## config.mk

```make
export PLATFORM = ihp-sg13g2
export DESIGN_NAME = uart_tx_fifo
export DESIGN_NICKNAME = d
export VERILOG_FILES = /design/src/rtl/uart_tx_fifo.sv
export SDC_FILE = /design/constraint.sdc
export NUM_CORES = 1
export LEC_CHECK = 0
export ABC_AREA = 1
export BUFFER_PORTS_ARGS = -buffer_cell sg13g2_buf_2
export CORE_ASPECT_RATIO = 0.6
export CORE_MARGIN = 17
export CORE_UTILIZATION = 40
export DETAILED_ROUTE_END_ITERATION = 8
export GPL_TIMING_DRIVEN = 0
export PLACE_DENSITY = 0.56
export SKIP_CTS_REPAIR_TIMING = 1
export SYNTH_ARGS = -nofsm -noshare
export SYNTH_HDL_FRONTEND = slang
export SYNTH_SLANG_ARGS = --single-unit
```

## constraint.sdc

```tcl
create_clock -name clk -period 2.18 [get_ports clk]
set_clock_uncertainty 0.2 [all_clocks]
set_input_delay 0.218 -clock clk [delete_from_list [all_inputs] [get_ports clk]]
set_output_delay 0.218 -clock clk [all_outputs]
set_load 0.01 [all_outputs]
```

## src/rtl/uart_tx_fifo.sv

```systemverilog
// Debug UART transmitter: 16-entry byte FIFO behind a valid/ready port, drained
// by an 8N1 LSB-first serialiser with a registered line output.
module uart_tx_fifo #(
  parameter int unsigned CLKS_PER_BIT = 217,
  parameter int unsigned FIFO_AW      = 4
) (
  input  logic               clk,
  input  logic               rst,
  input  logic               tx_valid,
  input  logic [7:0]         tx_data,
  output logic               tx_ready,
  output logic               tx_busy,
  output logic [FIFO_AW:0]   fifo_level,
  output logic               UART_TX
);

  localparam int unsigned    DEPTH    = 1 << FIFO_AW;
  localparam logic [FIFO_AW:0] LVL_FULL = {1'b1, {FIFO_AW{1'b0}}};
  localparam logic [15:0]    CNT_MAX  = 16'(CLKS_PER_BIT - 1);

  typedef enum logic [1:0] {IDLE, START, DATA, STOP} state_e;

  state_e               state_q, state_d;
  logic [15:0]          cnt_q, cnt_d;
  logic [2:0]           bit_q, bit_d;
  logic [7:0]           shift_q, shift_d;
  logic                 tx_q, tx_d;
  logic                 busy_q, busy_d;
  logic [FIFO_AW-1:0]   wr_ptr_q, wr_ptr_d;
  logic [FIFO_AW-1:0]   rd_ptr_q, rd_ptr_d;
  logic [FIFO_AW:0]     level_q, level_d;
  logic [7:0]           mem_q [DEPTH];

  logic push, pop, fifo_empty, cell_done;

  // Ready is decoded from the registered level only, so a same-cycle pop on
  // a full FIFO does not open the door until the next cycle.
  assign tx_ready   = (level_q != LVL_FULL);
  assign fifo_empty = (level_q == '0);
  assign push       = tx_valid && tx_ready;
  assign cell_done  = (cnt_q == '0);

  assign tx_busy    = busy_q;
  assign fifo_level = level_q;
  assign UART_TX    = tx_q;

  always_comb begin
    state_d = state_q;
    cnt_d   = cnt_q;
    bit_d   = bit_q;
    shift_d = shift_q;
    pop     = 1'b0;
    unique case (state_q)
      IDLE: begin
        if (!fifo_empty) begin
          pop     = 1'b1;
          shift_d = mem_q[rd_ptr_q];
          cnt_d   = CNT_MAX;
          state_d = START;
        end
      end
      START: begin
        if (cell_done) begin
          cnt_d   = CNT_MAX;
          bit_d   = '0;
          state_d = DATA;
        end else begin
          cnt_d = cnt_q - 16'd1;
        end
      end
      DATA: begin
        if (cell_done) begin
          cnt_d   = CNT_MAX;
          shift_d = {1'b0, shift_q[7:1]};
          if (bit_q == 3'd7) state_d = STOP;
          else               bit_d   = bit_q + 3'd1;
        end else begin
          cnt_d = cnt_q - 16'd1;
        end
      end
      STOP: begin
        // Chain straight into the next start bit when more data is waiting.
        if (cell_done) begin
          if (!fifo_empty) begin
            pop     = 1'b1;
            shift_d = mem_q[rd_ptr_q];
            cnt_d   = CNT_MAX;
            state_d = START;
          end else begin
            state_d = IDLE;
          end
        end else begin
          cnt_d = cnt_q - 16'd1;
        end
      end
      default: state_d = IDLE;
    endcase
  end

  always_comb begin
    wr_ptr_d = push ? wr_ptr_q + 1'b1 : wr_ptr_q;
    rd_ptr_d = pop  ? rd_ptr_q + 1'b1 : rd_ptr_q;
    level_d  = level_q;
    unique case ({push, pop})
      2'b10:   level_d = level_q + 1'b1;
      2'b01:   level_d = level_q - 1'b1;
      default: level_d = level_q;
    endcase
    busy_d = (state_d != IDLE) || (level_d != '0);
  end

  // Line value follows the current state, so it lags the FSM by one cycle.
  always_comb begin
    tx_d = 1'b1;
    unique case (state_q)
      START:   tx_d = 1'b0;
      DATA:    tx_d = shift_q[0];
      default: tx_d = 1'b1;
    endcase
  end

  always_ff @(posedge clk) begin
    if (rst) begin
      state_q  <= IDLE;
      cnt_q    <= '0;
      bit_q    <= '0;
      shift_q  <= 8'hFF;
      tx_q     <= 1'b1;
      busy_q   <= 1'b0;
      wr_ptr_q <= '0;
      rd_ptr_q <= '0;
      level_q  <= '0;
    end else begin
      state_q  <= state_d;
      cnt_q    <= cnt_d;
      bit_q    <= bit_d;
      shift_q  <= shift_d;
      tx_q     <= tx_d;
      busy_q   <= busy_d;
      wr_ptr_q <= wr_ptr_d;
      rd_ptr_q <= rd_ptr_d;
      level_q  <= level_d;
    end
  end

  // Storage has no reset so it maps onto distributed RAM; only written slots
  // are ever read.
  always_ff @(posedge clk) begin
    if (push) mem_q[wr_ptr_q] <= tx_data;
  end

endmodule

```

==> results of run 1 <==
==> power groups by stage <==
stage / Combinational, mW / Clock, mW / Sequential, mW
global route: 2.94 / 3.46 / 5.44
detailed placement: 2.34 / 0 / 5.44
CTS: 2.35 / 3.32 / 5.40
global placement: 2.22 / 0 / 5.42
finish: 2.67 / 3.30 / 5.40
floorplan: 1.58 / 0 / 5.38
==> synth_stat cells, types with 2 or more instances <==
cell type and number:
nand3b_1 2, a22oi_1 2, inv_1 82, xnor2_1 7, nand2_1 180, nor2b_2 2, nor2_2 2, nand2_2 6
and2_1 5, a21oi_1 76, a221oi_1 3, o21ai_1 187, nor3_2 3, nor2_1 34, buf_1 57, dfrbpq_1 176
a21o_1 11, nor3_1 17, nand3_1 74, nand2b_1 70, nor2b_1 6
==> sequential cells by signal (all words and copies together) (netlist names), 2 cells and up, named ones only <==
register    count
mem_q         128
cnt_q          16
shift_q         8
fifo_level      5
rd_ptr_q        4
wr_ptr_q        4
bit_q           3
state_q         2
==> routing by layer <==
metal	global-route usage, %	up-vias	share of wire [%]
Metal1	-	4022	-
Metal2	17.42	3379	41
Metal3	19.41	123	56
Metal4	0.1824	13	2.2
Metal5	0.1447	-	0.98
==> logic make-up after synthesis <==
| group | share of synthesized area, % |
|---|---|
| buffers and inverters | 5.675 |
| AOI/OAI and AO/OA | 16.73 |
| xor gates and xnor gates | 0.6525 |
| other | 0.04661 |
| DFF | 55.37 |
| muxes | 0.1165 |
| and+or+nand+nor | 21.41 |
==> worst max-delay path, delay by kind of cell (launching register included) <==
| kind | cells | cell delay [ns] |
|---|---|---|
| xor+xnor | 1 | 0.09 |
| buf+inv | 3 | 0.30 |
| compound gates | 1 | 0.13 |
| simple gates | 13 | 1.58 |
| flops | 1 | 0.19 |
==> cell type report <==
type | instances | area [um^2] | share of cell area [%]
repair buffers | 117 | 988.8 | 5.052
inverters | 82 | 457.2 | 2.336
clock buffers | 49 | 1504 | 7.684
clock inverters | 16 | 87.09 | 0.4449
plain buffers | 59 | 437.3 | 2.234
flip-flops and latches | 176 | 8626 | 44.07
tie cells | 176 | 1277 | 6.526
multi-input cells | 692 | 6196 | 31.66
==> worst min path at each step <==
stage	start	endpoint	slack [ns]	depth (start not counted)
floorplan	rd_ptr_q[3]$_SDFFE_PP0P_	flip-flop	0.06	1
global placement	mem_q[9][6]$_DFFE_PP_	mem_q[9][6]$_DFFE_PP_	0.08	2
detailed placement	mem_q[8][6]$_DFFE_PP_	mem_q[8][6]$_DFFE_PP_	0.08	2
CTS	tx_data[5]	mem_q[3][5]$_DFFE_PP_	-0.22	3
global route	tx_valid	wr_ptr_q[0]$_SDFFE_PP0P_	0.06	5
finish	tx_valid	wr_ptr_q[0]$_SDFFE_PP0P_	0.06	5
==> metrics.md, run 1 <==
| Metric | Value |
|---|---|
| Synth Register Bits | `between 150 and 200` |
| Netlist Area Pre-Place | `between 15,000 and 20,000 um^2` |
| First-pass GRT wire length | `55.87 mm` |
| Worst min path class | `in2reg` |
| Core area | `between 30,000 and 40,000 um^2` |
| CP arrival | `2.67 ns` |
| Starting Density | `41.52%` |
| RSZ-0062 raised after global routing | `true` |
| Num CTS Buffers | `a little under 50` |
| CP endpoint | `fifo_level[4]$_SDFF_PP0_` |
| Die height | `~190 um` |
| Fin util | `between 50% and 60%` |
| Iter 0 DRT Violations | `about 380` |
| Vias/cell | `about 5.5` |
| Slowest-stage cell, CP | `dfrbpq_2` |
| Cell Area, Placed | `~17,000 um^2` |
| Post-route ant nets | `0` |
| Synth area leaders | `dfrbpq_1 55%, o21ai_1 11%, nand2_1 8.4%` |
| Fin Setup TNS | `-7.878 ns` |
| Share of layout cells above drive strength 1 | `under 10%` |
| Worst Setup SP | `cnt_q[0]$_SDFF_PP0_` |
| CTS H-tree lvls | `5` |
| Top-area cell type share of the netlist area | `a little under three fifths` |
| Worst r2r src | `cnt_q[0]$_SDFF_PP0_` |
| Area delta synth->final | `25.70%` |
| Post-route cell area | `19,570 um^2` |
| Most common cell after layout, fill and taps aside | `o21ai_1` |
| Tapcell Cnt | `0` |
| R2r setup slk | `-0.42 ns` |
| Top fanout value on the critical path | `6` |
| Syn_area_per_cell | `15.42 um^2` |
| # clock sinks | `~180` |
| Vias in the first global route | `7,969` |
| Rows | `39` |
| Final hold slack | `~0.057 ns` |
| Ys flop type | `dfrbpq_1` |
| DR DRC count | `0` |
| Routability cong. | `roughly 0.45` |
| CTS root buffer | `buf_8` |
| Fill count | `~2,200` |
| Critical Path RT | `approximately 2.2 ns` |
| Syn. warnings | `1` |
| Status | `finished, violations left` |
| Slew of the pin with the lowest slew margin | `approximately 0.44 ns` |
| Total power | `11.37 mW` |
| CP Capture Type | `flip-flop` |
| Vias | `roughly 7,500` |
| Max stage delay on crit path | `~0.19 ns` |
| Final WL | `roughly 38 mm` |
| Post-synth top area cell | `dfrbpq_1` |
| Placed instance count | `around 1,300` |
| Die X | `288.7 um` |
| Cell Pwr Density | `580.9 nW/um^2` |
| Slew Limit Fails | `0` |
| Crit Path Class | `reg2reg` |
| Post-DP HPWL | `approximately 30 mm` |
| N_diodes | `0` |
| Clock share of power | `29.0%` |
| WL Metal4 | `around 840 um` |
| Final setup fails | `41` |
| Count of different cell masters after synthesis | `29` |
| Drt pass-1 iters | `4` |
| Clock transition at path regs | `roughly 0.030 ns` |
| Most used cell, CP | `nand3_1` |
| Net Switching | `about 3.0 mW` |
| Fin nets | `about 1,400` |
| Tot GR Track Use | `around a tenth` |
| Largest net degree at the start of global routing | `17` |
| Fmax | `0.3842 GHz` |
| Reg2reg end | `fifo_level[4]$_SDFF_PP0_` |
| Pleak | `1217 nW` |
| Fin cells | `~1,400` |
| Die area | `about 54,000 um^2` |
| Worst-case reg-to-reg path depth | `18` |
| DP Worst Slack | `-0.7310 ns` |
| Final WS setup | `-0.4228 ns` |
| Max-fanout violation count | `1` |
| Pint | `8.387 mW` |
| Relative slew slack | `around 83%` |
| PortBufs | `17` |
| Combinational group share of total power | `between 20% and 30%` |
| Worst Setup Start Kind | `flip-flop` |
| Final min period | `between 2 and 3 ns` |
| Sw frac | `between 20% and 30%` |
| Wl on Metal2 | `about 16 mm` |
| Mapped Cells | `approximately 1,000` |
| Worst ir drop on vdd | `roughly 0.016 V` |
| CTS tree | `done` |
| Violated checks | `fanout limit, setup timing` |
| Seq/Total Area, Yosys | `a little under three fifths` |
| Max clock buf depth | `3` |
| GR Overflow Total | `0` |
| Register share of total power | `roughly 48%` |
| Clock latency on the worst-skew pair | `roughly 0.38 ns` |
| Metal3 Wirelength | `around 21 mm` |
| Initial antenna violation count | `0` |
| Part of the cycle the worst path needs | `119.4%` |
| CP cell instances | `nor2_2 > nand4_1 > nor3_2 > nand3_1 > buf_4 > nor3_2 > nand3_1 > nor3_2 > nand3_1 > nand2_2 > nand3_1 > buf_4 > xnor2_1 > inv_1 > o21ai_1 > nand2_1 > nand2_1 > nor2b_2` |
| I/O Pins | `19` |
| WL/cell | `27.86 um` |
| Most frequent cells in the layout | `187 x o21ai_1, 176 x tiehi, 174 x dfrbpq_1` |
| Max_cap viols | `0` |
| Endpoints failing hold | `0` |
(Power assumes the default switching activity.)
==> run 2: changes to the inputs <==
--- a/config.mk
+++ b/config.mk
@@ -13,7 +13,7 @@
 export DETAILED_ROUTE_END_ITERATION = 8
 export GPL_TIMING_DRIVEN = 0
 export PLACE_DENSITY = 0.56
-export SKIP_CTS_REPAIR_TIMING = 1
+export SETUP_SLACK_MARGIN = 0.05
 export SYNTH_ARGS = -nofsm -noshare
 export SYNTH_HDL_FRONTEND = slang
 export SYNTH_SLANG_ARGS = --single-unit
==> run 2 against run 1 <==
The run still ends with fanout limit, setup timing unresolved. Routed wire length rose by 2.7%. Final cell count up 1.8%. Sequential cell count is the same. Core utilization grew 1.4 points. Sequential share of layout area decreased by 1.2 points.
==> metrics.md, run 2 (synthesis results as in run 1) <==
| Metric | Value |
|---|---|
| Drt pass-1 iters | `4` |
| Die X | `just under 300 um` |
| Fmax | `between 0.4 and 0.5 GHz` |
| Max clock buf depth | `3` |
| Total power | `about 12 mW` |
| Hold EP | `wr_ptr_q[0]$_SDFFE_PP0P_` |
| Tapcell Cnt | `0` |
| Fill count | `around 2,200` |
| Worst ir drop on vdd | `around 0.019 V` |
| Worst Hold Launch | `tx_valid` |
| Die height | `between 150 and 200 um` |
| N_diodes | `0` |
| Combinational group share of total power | `roughly 27%` |
| Sw frac | `26.56%` |
| RSZ-0062 raised after global routing | `true` |
| Initial antenna violation count | `0` |
| WL/cell | `~28 um` |
| Endpoints failing hold | `0` |
| CTS tree | `done` |
| Slew of the pin with the lowest slew margin | `0.4474 ns` |
| GR Util Metal2 | `17.90%` |
| Top fanout value on the critical path | `5` |
| Relative slew slack | `roughly 82%` |
| Post-DP HPWL | `between 30 and 40 mm` |
| Final WL | `just under 40 mm` |
| Top flop regs | `mem_q: 128 flops, cnt_q: 16 flops, shift_q: 8 flops` |
| Vias/cell | `around 5.4` |
| CP Capture Type | `flip-flop` |
| Wl on Metal2 | `approximately 16 mm` |
| Clock latency on the worst-skew pair | `0.38 ns` |
| Final min period | `approximately 2.3 ns` |
| Core area | `around 38,000 um^2` |
| CTS H-tree lvls | `5` |
| CP arrival | `2.40 ns` |
| Grt peak-use layer | `Metal3` |
| Register share of total power | `~45%` |
| GR Overflow Total | `0` |
| Die area | `about 54,000 um^2` |
| Final setup fails | `30` |
| # clock sinks | `176` |
| Worst Setup Start Kind | `flip-flop` |
| Cell Pwr Density | `between 500 and 600 nW/um^2` |
| Final WS setup | `-0.1587 ns` |
| Status | `finished, violations left` |
| Routability cong. | `roughly 0.45` |
| Reg2reg end | `fifo_level[4]$_SDFF_PP0_` |
| R2r setup slk | `-0.16 ns` |
| Pleak | `between 1000 and 1500 nW` |
| Metal3 Wirelength | `about 22 mm` |
| Clock share of power | `between 20% and 30%` |
| Violated checks | `fanout limit, setup timing` |
| Post-route ant nets | `0` |
| I/O Pins | `19` |
| Rows | `39` |
| Post-route cell area | `approximately 20,000 um^2` |
| Final hold slack | `0.07750 ns` |
| Vias | `between 7,000 and 8,000` |
| Crit Path Class | `reg2reg` |
| Share of layout cells above drive strength 1 | `roughly an eighth` |
| Max-fanout violation count | `1` |
| Slew Limit Fails | `0` |
| Pint | `8.789 mW` |
| Part of the cycle the worst path needs | `107.3%` |
| Fin util | `between 50 and 60%` |
| Clock transition at path regs | `approximately 0.03 ns` |
| Iter 0 DRT Violations | `between 300 and 400` |
| Max_cap viols | `0` |
| Grt Metal4 use | `less than 1%` |
| Tot GR Track Use | `about a tenth` |
| Net Switching | `approximately 3.2 mW` |
| Critical Path RT | `between 2 and 2.5 ns` |
| DR DRC count | `0` |
| First-pass GRT wire length | `around 57 mm` |
| Largest net degree at the start of global routing | `17` |
| Max FFs per register | `around 130` |
| PortBufs | `17` |
| Top reg by flops | `mem_q` |
| GR Layer Usage Metal3 | `20.15%` |
| Fin Setup TNS | `-1.229 ns` |
| Worst hold path stage count | `5` |
| Cell Area, Placed | `roughly 17,000 um^2` |
| Fin nets | `1,389` |
| Worst min path class | `in2reg` |
| Num CTS Buffers | `a little under 50` |
| Starting Density | `around two fifths` |
| Most common cell after layout, fill and taps aside | `o21ai_1` |
| CTS root buffer | `buf_8` |
| Area delta synth->final | `29.17%` |
| WL Metal4 | `around 900 um` |
| Worst-case reg-to-reg path depth | `18` |
| Vias in the first global route | `between 7,000 and 8,000` |
| Worst r2r src | `cnt_q[1]$_SDFF_PP0_` |
| Most frequent cells in the layout | `187 x o21ai_1, 176 x tiehi, 174 x dfrbpq_1` |
==> run 2: changes by cell type in the layout (fill, tap and decap cells not counted), moves of 3 or more <==
| cell | previous run | this run |
|---|---|---|
| nor2_1 | 32 | 26 |
| buf_4 | 3 | 6 |
| a21oi_1 | 74 | 63 |
| a21oi_2 | 3 | 14 |
| buf_8 | 33 | 41 |
| inv_1 | 94 | 91 |
| buf_1 | 139 | 147 |
| nor2_2 | 4 | 10 |
| buf_2 | 25 | 29 |
==> run 2: worst max-delay path, stage by stage (launching register included) <==
cell and delay (ns):
dfrbpq_2 0.19, nor2_2 0.07, nand4_1 0.14, nor3_2 0.12, buf_1 0.10, nand3_1 0.13, nor3_2 0.11, nand3_1 0.12
nor3_2 0.14, nand3_1 0.12, nand2_2 0.07, nand3_1 0.12, buf_4 0.12, xnor2_1 0.08, inv_1 0.06, o21ai_1 0.12
nand2_1 0.07, nand2_1 0.04, nor2b_2 0.09
==> run 2: what timing repair did <==
action | CTS | global route
setup buffers | 61 | 21
hold buffers | 9 | 0
setup endpoints to repair | 50 | 142
hold endpoints to repair | 32 | 0
gates resized for setup | 34 | 59
pin swaps | 19 | 20
==> run 2: final cells by class <==
cell class / instances / area (um^2) / share of cell area, %
timing repair buffer: 142 / 1404 / 6.982
tie: 176 / 1277 / 6.351
sequential: 176 / 8626 / 42.89
multi-input combinational: 692 / 6278 / 31.21
clock inverter: 16 / 87.09 / 0.4330
inverter: 82 / 497.1 / 2.472
buffer: 59 / 439.1 / 2.183
clock buffer: 49 / 1504 / 7.479
==> run 2: worst max-delay path by stage <==
stage | startpoint | to | slack (ns) | cells past startpoint
floorplan | cnt_q[1]$_SDFF_PP0_ | fifo_level[4]$_SDFF_PP0_ | -0.16 | 17
global placement | cnt_q[1]$_SDFF_PP0_ | fifo_level[4]$_SDFF_PP0_ | -0.67 | 17
detailed placement | cnt_q[0]$_SDFF_PP0_ | fifo_level[4]$_SDFF_PP0_ | -0.72 | 17
CTS | cnt_q[0]$_SDFF_PP0_ | fifo_level[4]$_SDFF_PP0_ | -0.26 | 17
global route | cnt_q[1]$_SDFF_PP0_ | fifo_level[4]$_SDFF_PP0_ | -0.42 | 18
finish | cnt_q[1]$_SDFF_PP0_ | fifo_level[4]$_SDFF_PP0_ | -0.16 | 18
==> run 2: layer usage <==
layer   vias up  part of all wire, %
Metal3      105                   57
Metal2     3371                   41
Metal5        -               0.0051
Metal4        2                  2.3
Metal1     4066                    -
==> run 2: per-stage QoR <==
stage | instances | setup WS [ns]
2_1_floorplan | 1185 | -0.1587
3_3_place_gp | 1202 | -0.6718
3_5_place_dp | 1257 | -0.7245
4_1_cts | 1381 | -0.2602
5_1_grt | 1392 | -0.4213
6_report | 1392 | -0.1587
==> run 2: power groups by stage <==
stage	Combinational (mW)	Clock, mW	Sequential [mW]
final	3.28	3.29	5.40
after global routing	3.58	3.45	5.44
after CTS	2.81	3.31	5.39
after detailed placement	2.34	0	5.43
after global placement	2.22	0	5.42
after floorplan	1.59	0	5.38
==> run 3: changes to the inputs <==
--- a/config.mk
+++ b/config.mk
@@ -13,6 +13,7 @@
 export DETAILED_ROUTE_END_ITERATION = 8
 export GPL_TIMING_DRIVEN = 0
 export PLACE_DENSITY = 0.56
+export RECOVER_POWER = 50
 export SETUP_SLACK_MARGIN = 0.05
 export SYNTH_ARGS = -nofsm -noshare
 export SYNTH_HDL_FRONTEND = slang
==> run 3 against run 2 <==
The flow still finishes with violations (fanout limit, setup timing). Global-route usage is the same. Critical path depth did not move. Via count is 0.13% lower. Highest routed layer is now Metal4. Critical path type unchanged. Non-clock buffer count unchanged. Largest power group unchanged. Core utilization hardly changed. Maximum frequency barely moved. Sequential share of layout area barely moved.
==> metrics.md, run 3 (synthesis results as in run 1) <==
| Metric | Value |
|---|---|
| Status | `finished, violations left` |
| Violated checks | `fanout limit, setup timing` |
| Slew Limit Fails | `0` |
| Clock latency on the worst-skew pair | `0.38 ns` |
| Final WL | `approximately 39 mm` |
| Die X | `a little under 300 um` |
| Largest net degree at the start of global routing | `17` |
| Critical path's top delay family | `simple AND/OR/NAND/NOR gates` |
| # clock sinks | `roughly 180` |
| Area delta synth->final | `29.11%` |
| Critical Path RT | `between 2 and 2.5 ns` |
| Final hold slack | `around 0.08 ns` |
| CP Capture Type | `flip-flop` |
| Part of the cycle the worst path needs | `107.4%` |
| I/O Pins | `19` |
| Tot GR Track Use | `9.659%` |
| Routability cong. | `roughly 0.45` |
| Fin nets | `between 1,000 and 1,500` |
| Top flop regs | `mem_q: 128 flops, cnt_q: 16 flops, shift_q: 8 flops` |
| WL/cell | `approximately 28 um` |
| Placed instance count | `1,257` |
| Clock transition at path regs | `0.03 ns` |
| Wl on Metal2 | `roughly 16 mm` |
| Relative slew slack | `82.10%` |
| GR Overflow Total | `0` |
| Num CTS Buffers | `approximately 50` |
| Fmax | `about 0.43 GHz` |
| Fin cells | `between 1,000 and 1,500` |
| PortBufs | `17` |
| Pleak | `1196 nW` |
| Max_cap viols | `0` |
| Vias/cell | `~5.4` |
| Vias | `about 7,500` |
| Drt pass-1 iters | `4` |
| R2r setup slk | `-0.16 ns` |
| First-pass GRT wire length | `around 57 mm` |
| Share of layout cells above drive strength 1 | `11.49%` |
| Endpoints failing hold | `0` |
| Post-route ant nets | `0` |
| Top sig layer | `Metal4` |
| Tapcell Cnt | `0` |
| Worst ir drop on vdd | `0.01928 V` |
| Worst Hold Launch | `tx_valid` |
| Max-fanout violation count | `1` |
| Max FFs per register | `roughly 130` |
| Worst hold path stage count | `6` |
| DP Worst Slack | `-0.7245 ns` |
| RSZ-0062 raised after global routing | `true` |
| Max stage delay on crit path | `between 0.15 and 0.2 ns` |
| Most frequent cells in the layout | `187 x o21ai_1, 176 x tiehi, 174 x dfrbpq_1` |
| Post-route cell area | `approximately 20,000 um^2` |
| CP arrival | `between 2 and 2.5 ns` |
| Top fanout value on the critical path | `5` |
| Die area | `53,940 um^2` |
| Final setup fails | `32` |
| N_diodes | `0` |
| Top reg by flops | `mem_q` |
| Hold EP | `wr_ptr_q[1]$_SDFFE_PP0P_` |
| Cell Area, Placed | `17,420 um^2` |
| Worst Setup Start Kind | `flip-flop` |
| Core area | `37,500 um^2` |
| Starting Density | `41.52%` |
| Worst min path class | `in2reg` |
| Most used cell, CP | `nand3_1` |
| Slew of the pin with the lowest slew margin | `approximately 0.45 ns` |
| DR DRC count | `0` |
| CTS H-tree lvls | `5` |
| Worst r2r src | `cnt_q[1]$_SDFF_PP0_` |
| Cell Pwr Density | `595.3 nW/um^2` |
| Post-DP HPWL | `30.05 mm` |
| Crit path buffers/inverters | `3` |
| Vias in the first global route | `7,995` |
| Reg2reg end | `fifo_level[4]$_SDFF_PP0_` |
| Iter 0 DRT Violations | `approximately 320` |
| WL Metal4 | `around 850 um` |
| Fill count | `about 2,200` |
| Most common cell after layout, fill and taps aside | `o21ai_1` |
| Final WS setup | `-0.1608 ns` |
| Cell count along the critical path | `18` |
| CP cell instances | `nor2_2 > nand4_1 > nor3_2 > buf_1 > nand3_1 > nor3_2 > nand3_1 > nor3_2 > nand3_1 > nand2_2 > nand3_1 > buf_4 > xnor2_1 > inv_1 > o21ai_1 > nand2_1 > nand2_1 > nor2b_2` |
| Crit Path Class | `reg2reg` |
| Initial antenna violation count | `0` |
| CTS tree | `done` |
| CTS root buffer | `buf_8` |
| Worst-case reg-to-reg path depth | `18` |
| Rows | `39` |
| Metal3 Wirelength | `~22 mm` |
| Max clock buf depth | `3` |
| Final min period | `between 2 and 2.5 ns` |
| Die height | `about 190 um` |
| Slowest-stage cell, CP | `dfrbpq_2` |
run 3: changes by cell type in the layout (fill, tap and decap cells not counted):
cell / previous run / this run
buf_2: 29 / 24
buf_1: 147 / 152
run 3: per-stage QoR:
| step | power (mW) | TNS [ns] | util, % |
|---|---|---|---|
| CTS | 11.52 | -4.961 | 52.47 |
| finish | 11.97 | -1.453 | 53.60 |
| global placement | 7.646 | -15.31 | 45.38 |
| detailed placement | 7.775 | -17.07 | 46.44 |
| global route | 12.47 | -16.97 | 53.60 |
| floorplan | 6.965 | -0.3589 | - |
run 3: worst max path at each step:
stage                              from                  endpoint  slack, ns
finish              cnt_q[1]$_SDFF_PP0_  fifo_level[4]$_SDFF_PP0_      -0.16
global placement    cnt_q[1]$_SDFF_PP0_  fifo_level[4]$_SDFF_PP0_      -0.67
CTS                 cnt_q[0]$_SDFF_PP0_  fifo_level[4]$_SDFF_PP0_      -0.26
floorplan           cnt_q[1]$_SDFF_PP0_  fifo_level[4]$_SDFF_PP0_      -0.16
global route        cnt_q[1]$_SDFF_PP0_  fifo_level[4]$_SDFF_PP0_      -0.42
detailed placement  cnt_q[0]$_SDFF_PP0_  fifo_level[4]$_SDFF_PP0_      -0.72
run 3: per-layer routing:
layer / vias up / track usage [%]
Metal5: - / 0
Metal2: 3364 / 17.90
Metal3: 103 / 20.15
Metal1: 4067 / -
Metal4: 0 / 0.1492
run 3: report_power, final:
group	switching [mW]	internal [mW]	total (mW)
clock network	1.09	2.20	3.29
registers	0.208	5.19	5.40
logic	1.88	1.39	3.27
run 3: cell type report:
class / count / area [um^2] / area share (%)
clock inverter: 16 / 87.09 / 0.4332
buffer: 59 / 439.1 / 2.184
tie: 176 / 1277 / 6.354
multi-input combinational: 692 / 6278 / 31.23
clock buffer: 49 / 1504 / 7.482
inverter: 82 / 497.1 / 2.473
timing repair buffer: 142 / 1395 / 6.940
sequential: 176 / 8626 / 42.91
run 3: tightest hold or removal path, delay by kind of cell:
kind	cells	cell delay (ns)
buffers and inverters	3	0.23
AO/OA/AOI/OAI	1	0.07
AND/OR/NAND/NOR	2	0.11
run 3: what timing repair did:
action / in CTS / in global routing
hold buffers: 9 / 0
resized for setup: 34 / 59
pin swaps: 19 / 20
setup buffers: 61 / 21
setup endpoints to repair: 50 / 142
endpoints found under the hold margin: 32 / 0
